`src/rtl/cdc_pkg.sv`:
```
// Shared types and constants for the cdc_sync_filter block.
//   state_e            : qualifier FSM states
//   MIN_STAGES         : shallowest legal synchroniser depth
//   MIN_STABLE_CYCLES  : smallest legal qualification length
//   stages_ok/stable_ok: parameter legality helpers used at elaboration
package cdc_pkg;

  typedef enum logic [0:0] {
    SETTLED = 1'b0,
    QUALIFY = 1'b1
  } state_e;

  localparam int unsigned MIN_STAGES        = 2;
  localparam int unsigned MIN_STABLE_CYCLES = 1;

  function automatic bit stages_ok(input int unsigned stages);
    return stages >= MIN_STAGES;
  endfunction

  function automatic bit stable_ok(input int unsigned cycles);
    return cycles >= MIN_STABLE_CYCLES;
  endfunction

endpackage

```
`src/rtl/cdc_sync_filter_if.sv`:
```
// Bus bundle for cdc_sync_filter.
//   en, d_in                          : driven by the user (master)
//   d_sync, d_out, changed, rise,
//   fall, stable                      : driven by the filter (slave)
interface cdc_sync_filter_if #(
  parameter int unsigned WIDTH = 10
);

  logic             en;
  logic [WIDTH-1:0] d_in;
  logic [WIDTH-1:0] d_sync;
  logic [WIDTH-1:0] d_out;
  logic             changed;
  logic [WIDTH-1:0] rise;
  logic [WIDTH-1:0] fall;
  logic             stable;

  modport master (
    output en, d_in,
    input  d_sync, d_out, changed, rise, fall, stable
  );

  modport slave (
    input  en, d_in,
    output d_sync, d_out, changed, rise, fall, stable
  );

endinterface

```
`src/rtl/cdc_sync_filter_sync_chain.sv`:
```
// Multi-bit flop-chain synchroniser, STAGES flops per bit.
//   clk, rst_n : clock and synchronous active-low reset
//   d          : asynchronous input bus
//   q          : output of the last stage
module sync_chain #(
  parameter int unsigned WIDTH  = 10,
  parameter int unsigned STAGES = 2
) (
  input  logic             clk,
  input  logic             rst_n,
  input  logic [WIDTH-1:0] d,
  output logic [WIDTH-1:0] q
);

  logic [STAGES-1:0][WIDTH-1:0] stage_q;
  logic [STAGES-1:0][WIDTH-1:0] stage_d;

  // Shift the bus one stage deeper each cycle; index 0 captures the input.
  always_comb begin
    stage_d = {stage_q[STAGES-2:0], d};
  end

  always_ff @(posedge clk) begin
    if (!rst_n) begin
      stage_q <= '0;
    end else begin
      stage_q <= stage_d;
    end
  end

  assign q = stage_q[STAGES-1];

endmodule

```
`src/rtl/cdc_sync_filter.sv`:
```
// Input synchroniser with a stability qualifier. The synchronised bus is
// only forwarded to d_out after it has held one value for STABLE_CYCLES
// consecutive cycles; each update emits per-bit rise/fall pulses.
//   clk, rst_n  : clock and synchronous active-low reset
//   bus.en      : qualifier enable (sync chain always runs)
//   bus.d_in    : asynchronous input bus
//   bus.d_sync  : raw synchroniser output
//   bus.d_out   : qualified bus
//   bus.changed : one-cycle pulse when d_out updates
//   bus.rise    : per-bit 0->1 pulse aligned with changed
//   bus.fall    : per-bit 1->0 pulse aligned with changed
//   bus.stable  : SETTLED and d_sync == d_out (combinational)
module cdc_sync_filter
  import cdc_pkg::*;
#(
  parameter int unsigned WIDTH         = 10,
  parameter int unsigned STAGES        = 2,
  parameter int unsigned STABLE_CYCLES = 4
) (
  input logic               clk,
  input logic               rst_n,
  cdc_sync_filter_if.slave  bus
);

  localparam int unsigned     CNT_W    = $clog2(STABLE_CYCLES + 1);
  localparam logic [CNT_W-1:0] CNT_ONE  = CNT_W'(1);
  localparam logic [CNT_W-1:0] CNT_LAST = CNT_W'(STABLE_CYCLES - 1);
  localparam bit              FILTER   = (STABLE_CYCLES > 1);

  // Elaboration-time parameter legality.
  if (!stages_ok(STAGES)) begin : g_bad_stages
    $error("cdc_sync_filter: STAGES must be at least MIN_STAGES");
  end
  if (!stable_ok(STABLE_CYCLES)) begin : g_bad_stable
    $error("cdc_sync_filter: STABLE_CYCLES must be at least 1");
  end

  state_e           state_q, state_d;
  logic [WIDTH-1:0] cand_q, cand_d;
  logic [CNT_W-1:0] cnt_q, cnt_d;
  logic [WIDTH-1:0] d_out_q, d_out_d;
  logic             changed_q, changed_d;
  logic [WIDTH-1:0] rise_q, rise_d;
  logic [WIDTH-1:0] fall_q, fall_d;

  logic [WIDTH-1:0] d_sync;
  logic             diff_out_c;
  logic             match_cand_c;
  logic             cnt_done_c;

  sync_chain #(
    .WIDTH  (WIDTH),
    .STAGES (STAGES)
  ) u_sync_chain (
    .clk   (clk),
    .rst_n (rst_n),
    .d     (bus.d_in),
    .q     (d_sync)
  );

  assign diff_out_c   = (d_sync != d_out_q);
  assign match_cand_c = (d_sync == cand_q);
  assign cnt_done_c   = (cnt_q == CNT_LAST);

  // State register.
  always_ff @(posedge clk) begin
    if (!rst_n) begin
      state_q <= SETTLED;
    end else begin
      state_q <= state_d;
    end
  end

  // Next-state logic; en low freezes the FSM.
  always_comb begin
    state_d = state_q;
    if (bus.en) begin
      unique case (state_q)
        SETTLED: begin
          if (diff_out_c && FILTER) state_d = QUALIFY;
        end
        QUALIFY: begin
          if (!diff_out_c) begin
            state_d = SETTLED;
          end else if (match_cand_c && cnt_done_c) begin
            state_d = SETTLED;
          end
        end
        default: state_d = SETTLED;
      endcase
    end
  end

  // Datapath/output logic: candidate tracking, counter and update pulses.
  always_comb begin
    cand_d    = cand_q;
    cnt_d     = cnt_q;
    d_out_d   = d_out_q;
    changed_d = 1'b0;
    rise_d    = '0;
    fall_d    = '0;
    if (bus.en) begin
      unique case (state_q)
        SETTLED: begin
          if (diff_out_c) begin
            if (!FILTER) begin
              d_out_d   = d_sync;
              changed_d = 1'b1;
              rise_d    = d_sync & ~d_out_q;
              fall_d    = ~d_sync & d_out_q;
            end else begin
              cand_d = d_sync;
              cnt_d  = CNT_ONE;
            end
          end
        end
        QUALIFY: begin
          if (diff_out_c) begin
            if (!match_cand_c) begin
              // New code mid-qualification: restart the count on it.
              cand_d = d_sync;
              cnt_d  = CNT_ONE;
            end else if (cnt_done_c) begin
              // d_sync equals cand here, so it stands in for the new value.
              d_out_d   = d_sync;
              changed_d = 1'b1;
              rise_d    = d_sync & ~d_out_q;
              fall_d    = ~d_sync & d_out_q;
            end else begin
              cnt_d = cnt_q + CNT_ONE;
            end
          end
        end
        default: ;
      endcase
    end
  end

  // Datapath registers.
  always_ff @(posedge clk) begin
    if (!rst_n) begin
      cand_q    <= '0;
      cnt_q     <= '0;
      d_out_q   <= '0;
      changed_q <= 1'b0;
      rise_q    <= '0;
      fall_q    <= '0;
    end else begin
      cand_q    <= cand_d;
      cnt_q     <= cnt_d;
      d_out_q   <= d_out_d;
      changed_q <= changed_d;
      rise_q    <= rise_d;
      fall_q    <= fall_d;
    end
  end

  assign bus.d_sync  = d_sync;
  assign bus.d_out   = d_out_q;
  assign bus.changed = changed_q;
  assign bus.rise    = rise_q;
  assign bus.fall    = fall_q;
  // Reported stable while reset is held, before registers are known.
  assign bus.stable  = !rst_n || ((state_q == SETTLED) && !diff_out_c);

endmodule

```
`src/flat_wrapper.sv`:
```
// flat-port wrapper written by rule: the top's interface ports become plain ports
module cdc_sync_filter_flat import cdc_pkg::*;
#(
  parameter int unsigned WIDTH         = 10,
  parameter int unsigned STAGES        = 2,
  parameter int unsigned STABLE_CYCLES = 4
)
  (clk, rst_n, bus_en, bus_d_in, bus_d_sync, bus_d_out, bus_changed, bus_rise, bus_fall, bus_stable);
  cdc_sync_filter_if #(.WIDTH(WIDTH)) bus_i ();
  input logic clk;
  input logic rst_n;
  input wire logic [$bits(bus_i.en)-1:0] bus_en;
  input wire logic [$bits(bus_i.d_in)-1:0] bus_d_in;
  output wire logic [$bits(bus_i.d_sync)-1:0] bus_d_sync;
  output wire logic [$bits(bus_i.d_out)-1:0] bus_d_out;
  output wire logic [$bits(bus_i.changed)-1:0] bus_changed;
  output wire logic [$bits(bus_i.rise)-1:0] bus_rise;
  output wire logic [$bits(bus_i.fall)-1:0] bus_fall;
  output wire logic [$bits(bus_i.stable)-1:0] bus_stable;
  assign bus_i.en = bus_en;
  assign bus_i.d_in = bus_d_in;
  assign bus_d_sync = bus_i.d_sync;
  assign bus_d_out = bus_i.d_out;
  assign bus_changed = bus_i.changed;
  assign bus_rise = bus_i.rise;
  assign bus_fall = bus_i.fall;
  assign bus_stable = bus_i.stable;
  cdc_sync_filter #(.WIDTH(WIDTH), .STAGES(STAGES), .STABLE_CYCLES(STABLE_CYCLES)) u_core (.clk(clk), .rst_n(rst_n), .bus(bus_i));
endmodule
```
`config.mk`:
```
export PLATFORM = asap7
export DESIGN_NAME = cdc_sync_filter_flat
export DESIGN_NICKNAME = d
export VERILOG_FILES = /design/src/rtl/cdc_pkg.sv /design/src/rtl/cdc_sync_filter_if.sv /design/src/rtl/cdc_sync_filter_sync_chain.sv /design/src/rtl/cdc_sync_filter.sv /design/src/flat_wrapper.sv
export SDC_FILE = /design/constraint.sdc
export NUM_CORES = 1
export LEC_CHECK = 0
export BUFFER_PORTS_ARGS = -buffer_cell BUFx2_ASAP7_75t_R
export CORE_MARGIN = 1
export CORE_UTILIZATION = 55
export CORNER = BC
export DETAILED_ROUTE_END_ITERATION = 8
export PLACE_DENSITY = 0.76
export REMOVE_ABC_BUFFERS = 1
export SLEW_MARGIN = 20
export SYNTH_ARGS = -nofsm -noshare
export SYNTH_HDL_FRONTEND = slang
export SYNTH_SLANG_ARGS = --single-unit
export TNS_END_PERCENT = 20
```
`constraint.sdc`:
```
# times in ps, capacitances in fF
create_clock -name clk -period 468 [get_ports clk]
set_clock_uncertainty 20 [all_clocks]
set_input_delay 93.6 -clock clk [delete_from_list [all_inputs] [get_ports clk]]
set_output_delay 93.6 -clock clk [all_outputs]
set_load 2 [all_outputs]
```
; Yosys cells after proc, flatten, opt, wreduce, memory -nomap -nowiden
; Index checks and enable logic that the tools add are counted.
[op_classes]
bitwise = 5
n_mux = 14
eq_ne = 7
n_reduce_logical = 10
addsub = 1
[op_table]
columns = op, n
row1 = $mux 10, 3
row2 = $and 10x10->10, 2
row3 = $not 10->10, 2
row4 = $pmux 10 s2, 1
row5 = $mux 3, 4
row6 = $eq 10x10->1, 1
row7 = $ne 10x10->1, 1
row8 = $reduce_and 5->1, 2
row9 = $reduce_and 4->1, 2
row10 = $pmux 3 s2, 1
row11 = $reduce_and 6->1, 1
row12 = $mux 1, 4
row13 = $ne 2x2->1 const B, 2
row14 = $add 3x1->3 const B, 1
row15 = $eq 3x2->1 const B, 1
row16 = $ne 3x3->1 const B, 1
row17 = $logic_and 1x1->1, 2
row18 = $logic_not 1->1, 2
row19 = $ne 2x1->1 const B, 1
row20 = $pmux 1 s2, 1
row21 = $logic_or 1x1->1, 1
row22 = $not 1->1, 1
[totals]
out_inout_bits = 42
elab_cells = 46
input_bits = 13
regBits = 65

; Depth between registers and ports, before layout
; Gate-level depths: netlist of run 1.
[logic_depth]
word_depth = 5
mapped_depth = 6
depth_no_buf = 5

; By module
; A second synthesis of run 1 with hierarchy kept.
[unflattened]
hier_cells = 276
area_unflattened_um2 = 37.485
[modules_own_cells]
columns = module, n_inst, cells_each, seq_area_each_um2, area_per_inst_um2
row1 = cdc_sync_filter, 1, 214, 13.122, 28.737
row2 = sync_chain, 1, 62, 5.832, 8.748

; Worst setup path after synthesis of run 1
; OpenSTA, ideal clock, no wires.
[synth_path]
path_type = flip-flop to output port
start = reg u_core.u_sync_chain.stage_q (netlist bit u_core.u_sync_chain.q[0])
end = out bus_stable
path_stages_with_launch = 5
path_slack_ps = 217.7
arrival_ps = 136.7
t_required_ps = 354.4
path_buffers = 0
path_cell_list = DFFHQNx1 > XNOR2x2 > AND4x1 > AND3x1 > AO21x1
[synth_via]
elab_chain_cells = 4
[synth_rtl]
columns = element, line_no
row1 = "start, declared", cdc_sync_filter_sync_chain.sv:15  ; logic [STAGES-1:0][WIDTH-1:0] stage_q;
row2 = "start signal, assigned", cdc_sync_filter_sync_chain.sv:27  ; stage_q <= stage_d;
row3 = $ne 10x10->1, cdc_sync_filter.sv:61  ; assign diff_out_c = (d_sync != d_out_q);
row4 = $logic_not 1->1, --
row5 = $logic_and 1x1->1, cdc_sync_filter.sv:164  ; assign bus.stable = !rst_n || ((state_q == SETTLED) && !diff_out_c);
row6 = $logic_or 1x1->1, cdc_sync_filter.sv:164
row7 = "end, declared", flat_wrapper.sv:19  ; output wire logic [$bits(bus_i.stable)-1:0] bus_stable;
; No other way between the ends.

; Worst setup path after layout of run 1
[layout_path]
start = reg u_core.u_sync_chain.stage_q (netlist bit u_core.u_sync_chain.q[8])
end = out bus_stable
; Same word-level chain as after synthesis.

==> results_tabular.tex, run 1 <==
\begin{tabular}{lr}
\hline
Metric & Value \\
\hline
\multicolumn{2}{l}{\textbf{Floorplanning}} \\
\quad Total Die Area & 108 sq um \\
\quad Starting utilization of the core area & 57.2\% \\
\quad Die height & 10.4 microns \\
\quad Ports placed on the boundary & 55 \\
\quad Horiz. Die Dim & 10.4 microns \\
\quad Core ar. & 67.4 sq um \\
\quad Rows & 30 \\
\multicolumn{2}{l}{\textbf{Setup path}} \\
\quad Setup slack, reg-to-reg & 164 ps \\
\quad Critical path data required time & 354 ps \\
\quad Worst setup endpoint & bus\_stable \\
\quad Worst Setup Path Type & reg2out \\
\quad Crit path from & u\_core.u\_sync\_chain.q[8] \\
\quad Number of stages on the worst setup path & 5 \\
\quad Kind of end point of the critical path & primary output \\
\quad CP delay by family, top & flip-flops \\
\quad Critical path cell sequence & XNOR2x2, AND4x1, AND3x1, AO21x1, BUFx2 \\
\quad Number of cells on the worst reg-to-reg path & 5 \\
\quad Cell type of the slowest stage on the worst timing path & DFFHQNx1\_ASAP7\_75t\_R \\
\quad Maximum fanout along the worst path & 6 \\
\quad RR Endpoint & u\_core.bus.fall[4] \\
\quad Max incr delay on CP & 56 ps \\
\quad Worst setup SP type & flip-flop \\
\quad R2r startpoint & u\_core.u\_sync\_chain.q[8] \\
\quad Arrival time worst endpoint & 208 ps \\
\quad Critical path buffers and inverters & 1 \\
\multicolumn{2}{l}{\textbf{Timing}} \\
\quad Setup ws final & 147 ps \\
\quad Min cycle time layout & 321 ps \\
\quad Headroom to the max-slew limit & 55.0\% \\
\quad Final sum of negative setup slack & 0 ps \\
\quad Maximum clock rate & 3110 MHz \\
\quad Worst hold-check slack & 10.9 ps \\
\quad Final number of setup-violating endpoints & 0 \\
\quad Fin. max-slew vios & 0 \\
\quad Unrepaired setup endpoints after global routing & false \\
\quad Measured slew at the worst slew-check pin & 144 ps \\
\quad Final count of hold timing violations & 0 \\
\quad Share of the cycle needed by the critical path after routing & 68.7\% \\
\multicolumn{2}{l}{\textbf{Drt}} \\
\quad Number of vias in the routed layout & 2375 \\
\quad Remaining antenna violation count & 0 \\
\quad Drt total wl & 639 microns \\
\quad Post-DR wirelength/cell & 1.68 microns \\
\quad Drt drc & 0 \\
\quad DR iter-0 viols & 57 \\
\quad 1st-pass router iterations & 2 \\
\quad Number of vias per cell after detailed routing & 6.23 \\
\multicolumn{2}{l}{\textbf{Logic synthesis}} \\
\quad Fraction of synthesis flops using an asynchronous set or reset pin & 0\% \\
\quad Number of distinct standard cells referenced by the synthesized netlist & 25 \\
\quad Most instantiated library cell after synthesis & DFFHQNx1\_ASAP7\_75t\_R \\
\quad Dominant synthesized flop cell & DFFHQNx1\_ASAP7\_75t\_R \\
\quad Biggest area contributors in the synthesized netlist & DFFHQNx1\_ASAP7\_75t\_R, XOR2x2\_ASAP7\_75t\_R, INVx1\_ASAP7\_75t\_R \\
\quad Register area share after synthesis & 49.2\% \\
\quad Synth top area share & 49.2\% \\
\quad Leading cell types by count after synthesis & DFFHQNx1\_ASAP7\_75t\_R, INVx1\_ASAP7\_75t\_R, XOR2x2\_ASAP7\_75t\_R \\
\quad Yosys warnings & 1 \\
\quad Instance count of the mapped netlist & 262 \\
\quad Cell type with the highest aggregate area in the netlist & DFFHQNx1\_ASAP7\_75t\_R \\
\quad Total of flip-flops plus latches after synthesis & 65 \\
\quad Post-Syn Area per Cell & 0.147 sq um \\
\quad Area of the mapped netlist & 38.5 sq um \\
\multicolumn{2}{l}{\textbf{Run}} \\
\quad Max Cap Violations & 0 \\
\multicolumn{2}{l}{\textbf{Global route}} \\
\quad Largest net degree at the start of global routing & 27 \\
\quad Total congestion overflow after global routing & 0 \\
\quad Via count of the first global-routing pass & 2253 \\
\quad Total global-route track usage & 7.84\% \\
\quad Global-route wire length before repair & 1060 microns \\
\multicolumn{2}{l}{\textbf{Finish}} \\
\quad Number of nets in the finished design & 329 \\
\quad Share of layout cells above drive strength 1 & 42.4\% \\
\quad Antenna diodes & 0 \\
\quad Area growth from synthesis to final layout & 17.4\% \\
\quad Number of fillers in the final layout & 324 \\
\multicolumn{2}{l}{\textbf{Clocking}} \\
\quad CTS tree & built \\
\quad Hold-fix buffer count after cts & 0 \\
\quad Clock transition at the registers of the reported paths & 25 ps \\
\quad H-tree depth & 3 \\
\quad Setup bufs post-CTS & 0 \\
\quad CTS Root Cell & BUFx2\_ASAP7\_75t\_R \\
\quad Number of buffers on the longest clock path & 2 \\
\quad Inserted Clock Buffers & 9 \\
\quad Clock latency on the worst-skew pair & 46 ps \\
\quad Clock sink count & 65 \\
\quad Number of instances resized during post-cts repair & 0 \\
\multicolumn{2}{l}{\textbf{Placement}} \\
\quad Total of buffers placed on input and output ports & 54 \\
\quad HPWL reported at the end of detailed placement & 435 microns \\
\quad Final estimated routing congestion in global placement & 0.532 \\
\quad Post-placement worst setup slack & 166 ps \\
\multicolumn{2}{l}{\textbf{Run status}} \\
\quad Status & finished clean \\
\multicolumn{2}{l}{\textbf{Power}} \\
\quad PD cells & 9810 nW/um\^{}2 \\
\quad Maximum ir drop on the vdd rail & 2250 uV \\
\quad Leak Pwr & 0.0273 uW \\
\multicolumn{2}{l}{\textbf{Hold path}} \\
\quad Path type of the worst min-delay path & reg2reg \\
\hline
\end{tabular}
==> metrics by stage <==
| step | power, uW | instance area (sq um) | utilization, % | instances |
|---|---|---|---|---|
| floorplan | 267 | 37.5 | - | 250 |
| global placement | 276 | 43.3 | 64.2 | 365 |
| detailed placement | 277 | 43.3 | 64.2 | 365 |
| CTS | 445 | 45.3 | 67.2 | 381 |
| global route | 455 | 45.3 | 67.2 | 381 |
| finish | 444 | 45.3 | 67.2 | 381 |
==> metal layers <==
layer | up-vias | global-route usage (%) | wire (microns)
M2 | 1227 | 17.8 | 253
M7 | - | 0 | 0
M3 | 143 | 14.0 | 289
M1 | 966 | - | -
M4 | 39 | 2.98 | 65
M5 | 0 | 3.98 | 31
M6 | 0 | 0 | 0
==> worst min-delay path by stage <==
stage,endpoint,cells past startpoint,from
after floorplan,u_core.u_sync_chain.q[0],1,u_core.u_sync_chain.stage_d[10]
final,u_core.u_sync_chain.q[2],1,u_core.u_sync_chain.stage_d[12]
after global placement,u_core.u_sync_chain.q[1],1,u_core.u_sync_chain.stage_d[11]
after CTS,u_core.u_sync_chain.q[2],1,u_core.u_sync_chain.stage_d[12]
after detailed placement,u_core.u_sync_chain.q[7],1,u_core.u_sync_chain.stage_d[17]
after global routing,u_core.u_sync_chain.q[2],1,u_core.u_sync_chain.stage_d[12]
==> where the power goes <==
part | internal, uW | switching, uW | total, uW
registers | 216 | 7.46 | 223
logic | 24.9 | 20.5 | 45.4
clock network | 97.2 | 78.4 | 176
==> placed cells by master, fill, tap and decap left out, drive strengths merged <==
cell type / instances
NOR2: 11
INV: 48
AND2: 11
OA31: 1
NOR3: 1
AND3: 23
OA21: 3
OA211: 12
OR4: 5
OR3: 5
AND4: 13
NAND2: 2
OAI21: 10
XNOR2: 10
XOR2: 18
DFFHQN: 65
AO31: 1
AO21: 3
AOI211: 10
BUF: 69
==> worst register-to-register path: cells and delay by family, from the launching register on <==
family	cells	stage delay, ps
AND/OR/NAND/NOR	4	191
XOR/XNOR	1	29
flip-flops	1	56
==> final cells by class <==
cell class / count / area, sq um / area share, %
Sequential cell: 65 / 19.0 / 41.9
Multi-Input combinational cell: 139 / 16.5 / 36.5
Timing Repair Buffer: 55 / 4.02 / 8.89
Inverter: 46 / 2.01 / 4.45
Clock buffer: 14 / 1.84 / 4.06
Tap cell: 60 / 1.75 / 3.87
Clock inverter: 2 / 0.146 / 0.322
==> sequential cells by signal, summed over array words and instances (netlist names) <==
| register | count |
|---|---|
| u_core.u_sync_chain.q | 10 |
| u_core.bus.fall | 10 |
| u_core.bus.d_out | 10 |
| u_core.cnt_q | 3 |
| u_core.state_q | 1 |
| u_core.bus.rise | 10 |
| u_core.bus.changed | 1 |
| u_core.u_sync_chain.stage_d | 10 |
| u_core.cand_q | 10 |
==> kinds of logic (layout without fill, tap and decap cells) <==
family | Yosys count | count (layout) | synth area share [%]
compound gates | 40 | 40 | 13.8
xor+xnor | 28 | 28 | 11.7
simple gates | 71 | 71 | 17.4
flops | 65 | 65 | 49.2
buf+inv | 58 | 117 | 7.91
Power figures use the tool's default switching activity.
==> run 2: changes to the inputs <==
--- a/config.mk
+++ b/config.mk
@@ -5,12 +5,13 @@
 export SDC_FILE = /design/constraint.sdc
 export NUM_CORES = 1
 export LEC_CHECK = 0
+export ABC_AREA = 1
 export BUFFER_PORTS_ARGS = -buffer_cell BUFx2_ASAP7_75t_R
 export CORE_MARGIN = 1
 export CORE_UTILIZATION = 55
 export CORNER = BC
 export DETAILED_ROUTE_END_ITERATION = 8
-export PLACE_DENSITY = 0.76
+export PLACE_DENSITY = 0.74
 export REMOVE_ABC_BUFFERS = 1
 export SLEW_MARGIN = 20
 export SYNTH_ARGS = -nofsm -noshare
==> constraint.sdc (replaced) <==
# times in ps, capacitances in fF
create_clock -name clk -period 330 [get_ports clk]
set_clock_uncertainty 20 [all_clocks]
set_input_delay 66 -clock clk [delete_from_list [all_inputs] [get_ports clk]]
set_output_delay 66 -clock clk [all_outputs]
set_load 2 [all_outputs]
==> run 2 against run 1 <==
Total power grew 48%. Utilization shrank 3.4 points. Highest routed layer unchanged. Wire length grew 16%. Critical endpoint unchanged. Sequential share of layout area shrank 7.6 points. Critical path type unchanged.
==> results_tabular.tex, run 2 <==
\begin{tabular}{lr}
\hline
Metric & Value \\
\hline
\multicolumn{2}{l}{\textbf{Logic synthesis}} \\
\quad Yosys warnings & 1 (unchanged) \\
\quad Fraction of synthesis flops using an asynchronous set or reset pin & 0\% (unchanged) \\
\quad Post-Syn Area per Cell & 0.140 sq um (-4.8\%) \\
\quad Cell type with the highest aggregate area in the netlist & DFFHQNx1\_ASAP7\_75t\_R \\
\quad Synth top area share & 38.2\% (-11 points) \\
\quad Register area share after synthesis & 38.2\% (-11 points) \\
\quad Instance count of the mapped netlist & 354 (+35\%) \\
\quad Total of flip-flops plus latches after synthesis & 65 (unchanged) \\
\quad Area of the mapped netlist & 49.6 sq um (+29\%) \\
\quad Biggest area contributors in the synthesized netlist & DFFHQNx1\_ASAP7\_75t\_R, NOR2x2\_ASAP7\_75t\_R, NAND2x1\_ASAP7\_75t\_R \\
\quad Number of distinct standard cells referenced by the synthesized netlist & 27 (+8.0\%) \\
\quad Leading cell types by count after synthesis & DFFHQNx1\_ASAP7\_75t\_R, INVx1\_ASAP7\_75t\_R, NAND2x1\_ASAP7\_75t\_R \\
\quad Most instantiated library cell after synthesis & DFFHQNx1\_ASAP7\_75t\_R \\
\quad Dominant synthesized flop cell & DFFHQNx1\_ASAP7\_75t\_R \\
\multicolumn{2}{l}{\textbf{Timing}} \\
\quad Headroom to the max-slew limit & 63.5\% (+8.5 points) \\
\quad Min cycle time layout & 303 ps \\
\quad Final number of setup-violating endpoints & 0 (unchanged) \\
\quad Unrepaired setup endpoints after global routing & false \\
\quad Maximum clock rate & 3300 MHz \\
\quad Share of the cycle needed by the critical path after routing & 91.8\% \\
\quad Fin. max-slew vios & 0 (unchanged) \\
\quad Final sum of negative setup slack & 0 ps (unchanged) \\
\quad Final count of hold timing violations & 0 (unchanged) \\
\quad Setup ws final & 27.0 ps (-120 ps) \\
\quad Measured slew at the worst slew-check pin & 117 ps (-27.1 ps) \\
\multicolumn{2}{l}{\textbf{Finish}} \\
\quad Non-Filler Cell Area, Final & 55.3 sq um (+22\%) \\
\quad Leading cell types in the layout, fill and taps excluded & BUFx2\_ASAP7\_75t\_R, DFFHQNx1\_ASAP7\_75t\_R, INVx1\_ASAP7\_75t\_R, NAND2x1\_ASAP7\_75t\_R, NOR2x1\_ASAP7\_75t\_R \\
\quad Area growth from synthesis to final layout & 11.6\% \\
\quad Share of layout cells above drive strength 1 & 37.9\% (-4.5 points) \\
\quad Final Instance Count excl. Fillers & 477 (+25\%) \\
\quad Number of fillers in the final layout & 433 (+34\%) \\
\quad Number of nets in the finished design & 418 (+27\%) \\
\quad Antenna diodes & 0 (unchanged) \\
\multicolumn{2}{l}{\textbf{Drt}} \\
\quad Remaining antenna violation count & 0 (unchanged) \\
\quad Amount of wire on M3 after detailed routing & 360 microns (+25\%) \\
\quad Number of vias in the routed layout & 2710 (+14\%) \\
\quad Drt drc & 0 (unchanged) \\
\quad Drt total wl & 744 microns (+16\%) \\
\quad 1st-pass router iterations & 3 (+1) \\
\quad DR iter-0 viols & 28 (-51\%) \\
\quad Detail Route M4 WL & 55 microns (-15\%) \\
\quad Number of vias per cell after detailed routing & 5.68 (-8.9\%) \\
\quad Wire length the detailed router placed on M2 & 303 microns (+20\%) \\
\quad Post-DR wirelength/cell & 1.56 microns (-7.0\%) \\
\multicolumn{2}{l}{\textbf{Clocking}} \\
\quad Clock latency on the worst-skew pair & 46 ps (about the same) \\
\quad Clock sink count & 65 (unchanged) \\
\quad H-tree depth & 3 (unchanged) \\
\quad CTS tree & built \\
\quad Setup bufs post-CTS & 0 (unchanged) \\
\quad CTS Root Cell & BUFx2\_ASAP7\_75t\_R \\
\quad Clock transition at the registers of the reported paths & 24 ps (about the same) \\
\quad Number of buffers on the longest clock path & 2 (unchanged) \\
\quad Inserted Clock Buffers & 9 (unchanged) \\
\quad Number of instances resized during post-cts repair & 0 (unchanged) \\
\quad Hold-fix buffer count after cts & 0 (unchanged) \\
\multicolumn{2}{l}{\textbf{Placement}} \\
\quad HPWL reported at the end of detailed placement & 566 microns (+30\%) \\
\quad Total of buffers placed on input and output ports & 54 (unchanged) \\
\quad Cell total after placement & 462 (+27\%) \\
\quad Placed standard-cell area & 53.5 sq um (+24\%) \\
\quad Final estimated routing congestion in global placement & 0.536 (+0.77\%) \\
\quad Post-placement worst setup slack & 78.7 ps (-87.2 ps) \\
\multicolumn{2}{l}{\textbf{Global route}} \\
\quad Largest net degree at the start of global routing & 24 (-11\%) \\
\quad Global-route wire length before repair & 1230 microns (+16\%) \\
\quad Total congestion overflow after global routing & 0 (unchanged) \\
\quad Total global-route track usage & 7.33\% (-0.51 points) \\
\quad Via count of the first global-routing pass & 2684 (+19\%) \\
\multicolumn{2}{l}{\textbf{Setup path}} \\
\quad Cell type of the slowest stage on the worst timing path & DFFHQNx1\_ASAP7\_75t\_R \\
\quad CP delay by family, top & flip-flops \\
\quad Critical path cell sequence & XNOR2x2, NAND2x1, NOR2x1, NAND2x1, NOR2x1, AO21x1, BUFx2 \\
\quad Kind of end point of the critical path & primary output \\
\quad Worst setup SP type & flip-flop \\
\quad Setup slack, reg-to-reg & 80 ps (-83 ps) \\
\quad Critical path data required time & 244 ps (-110 ps) \\
\quad Number of stages on the worst setup path & 7 (+2) \\
\quad Arrival time worst endpoint & 217 ps (+9 ps) \\
\quad Critical path buffers and inverters & 1 (unchanged) \\
\quad Worst Setup Path Type & reg2out \\
\quad Maximum fanout along the worst path & 7 (+1) \\
\quad Number of cells on the worst reg-to-reg path & 8 (+3) \\
\quad Max incr delay on CP & 62 ps (+6 ps) \\
\multicolumn{2}{l}{\textbf{Power}} \\
\quad PD cells & 11900 nW/um\^{}2 (+21\%) \\
\quad Leak Pwr & 0.0341 uW (+25\%) \\
\quad Maximum ir drop on the vdd rail & 3560 uV (+58\%) \\
\multicolumn{2}{l}{\textbf{Floorplanning}} \\
\quad Total Die Area & 132 sq um (+23\%) \\
\quad Rows & 34 (+13\%) \\
\quad Ports placed on the boundary & 55 (unchanged) \\
\quad Core ar. & 86.8 sq um (+29\%) \\
\quad Horiz. Die Dim & 11.5 microns (+11\%) \\
\quad Starting utilization of the core area & 57.1\% (-0.065 points) \\
\quad Die height & 11.5 microns (+11\%) \\
\multicolumn{2}{l}{\textbf{Run}} \\
\quad Max Cap Violations & 0 (unchanged) \\
\multicolumn{2}{l}{\textbf{Run status}} \\
\quad Status & finished clean \\
\multicolumn{2}{l}{\textbf{Hold path}} \\
\quad Number of stages on the worst hold path & 2 (+1) \\
\quad Path type of the worst min-delay path & in2reg \\
\hline
\end{tabular}
-- run 2: per-layer routing --
layer / share of wire, % / global-route usage (%) / vias up
M5: 3.2 / 2.61 / 0
M6: 0 / 0 / 0
M7: 0 / 0 / -
M3: 48 / 14.7 / 103
M1: - / - / 1145
M2: 41 / 15.6 / 1429
M4: 7.4 / 2.92 / 33
-- run 2: kinds of logic (layout without fill, tap and decap cells) --
group                  count (synthesis)  in the layout  synth area share (%)
XOR/XNOR                              30             30                  9.88
buffers and inverters                 81            136                  10.9
flip-flops                            65             65                  38.2
AND/OR/NAND/NOR                      137            137                  31.5
AO/OA/AOI/OAI                         41             41                  9.44
-- run 2: final timing paths --
kind / to / from
worst max-delay path: bus_stable / u_core.u_sync_chain.q[1]
worst min-delay path: u_core.u_sync_chain.stage_d[17] / bus_d_in[7]
worst max register to register: u_core.cand_q[2] / u_core.u_sync_chain.q[1]
worst min register to register: u_core.u_sync_chain.q[1] / u_core.u_sync_chain.stage_d[11]
-- run 2: report_power, final --
group	internal, uW	switching [uW]	total, uW	leakage [uW]
clock	132	105	236	0.00148
combinational	42.7	60.2	103	0.0220
sequential	305	11.1	316	0.0106
-- run 2: worst register-to-register path, stage delays in order, from the launching register on --
cell and delay [ps]:
DFFHQNx1_ASAP7_75t_R 62, XOR2x2_ASAP7_75t_R 35, NOR2x1_ASAP7_75t_R 9, NAND2x1_ASAP7_75t_R 12
NOR2x1_ASAP7_75t_R 11, AOI21x1_ASAP7_75t_R 17, BUFx3_ASAP7_75t_R 40, AND3x1_ASAP7_75t_R 33
NOR2x2_ASAP7_75t_R 10
-- run 2: metrics by stage --
step | hold slack [ps] | power [uW] | util [%]
after floorplan | 12.8 | 414 | -
after global placement | 12.9 | 430 | 61.6
after detailed placement | 13.0 | 431 | 61.6
after CTS | 8.13 | 658 | 63.7
after global routing | 5.54 | 670 | 63.7
final | 8.94 | 655 | 63.7
-- run 2: area by class of cell --
class / count / area, sq um / share of cell area, %
multi-input cells: 208 / 25.2 / 45.6
flip-flops and latches: 65 / 19.0 / 34.3
repair buffers: 60 / 4.52 / 8.17
inverters: 61 / 2.83 / 5.11
well taps: 68 / 1.98 / 3.59
clock buffers: 15 / 1.82 / 3.30
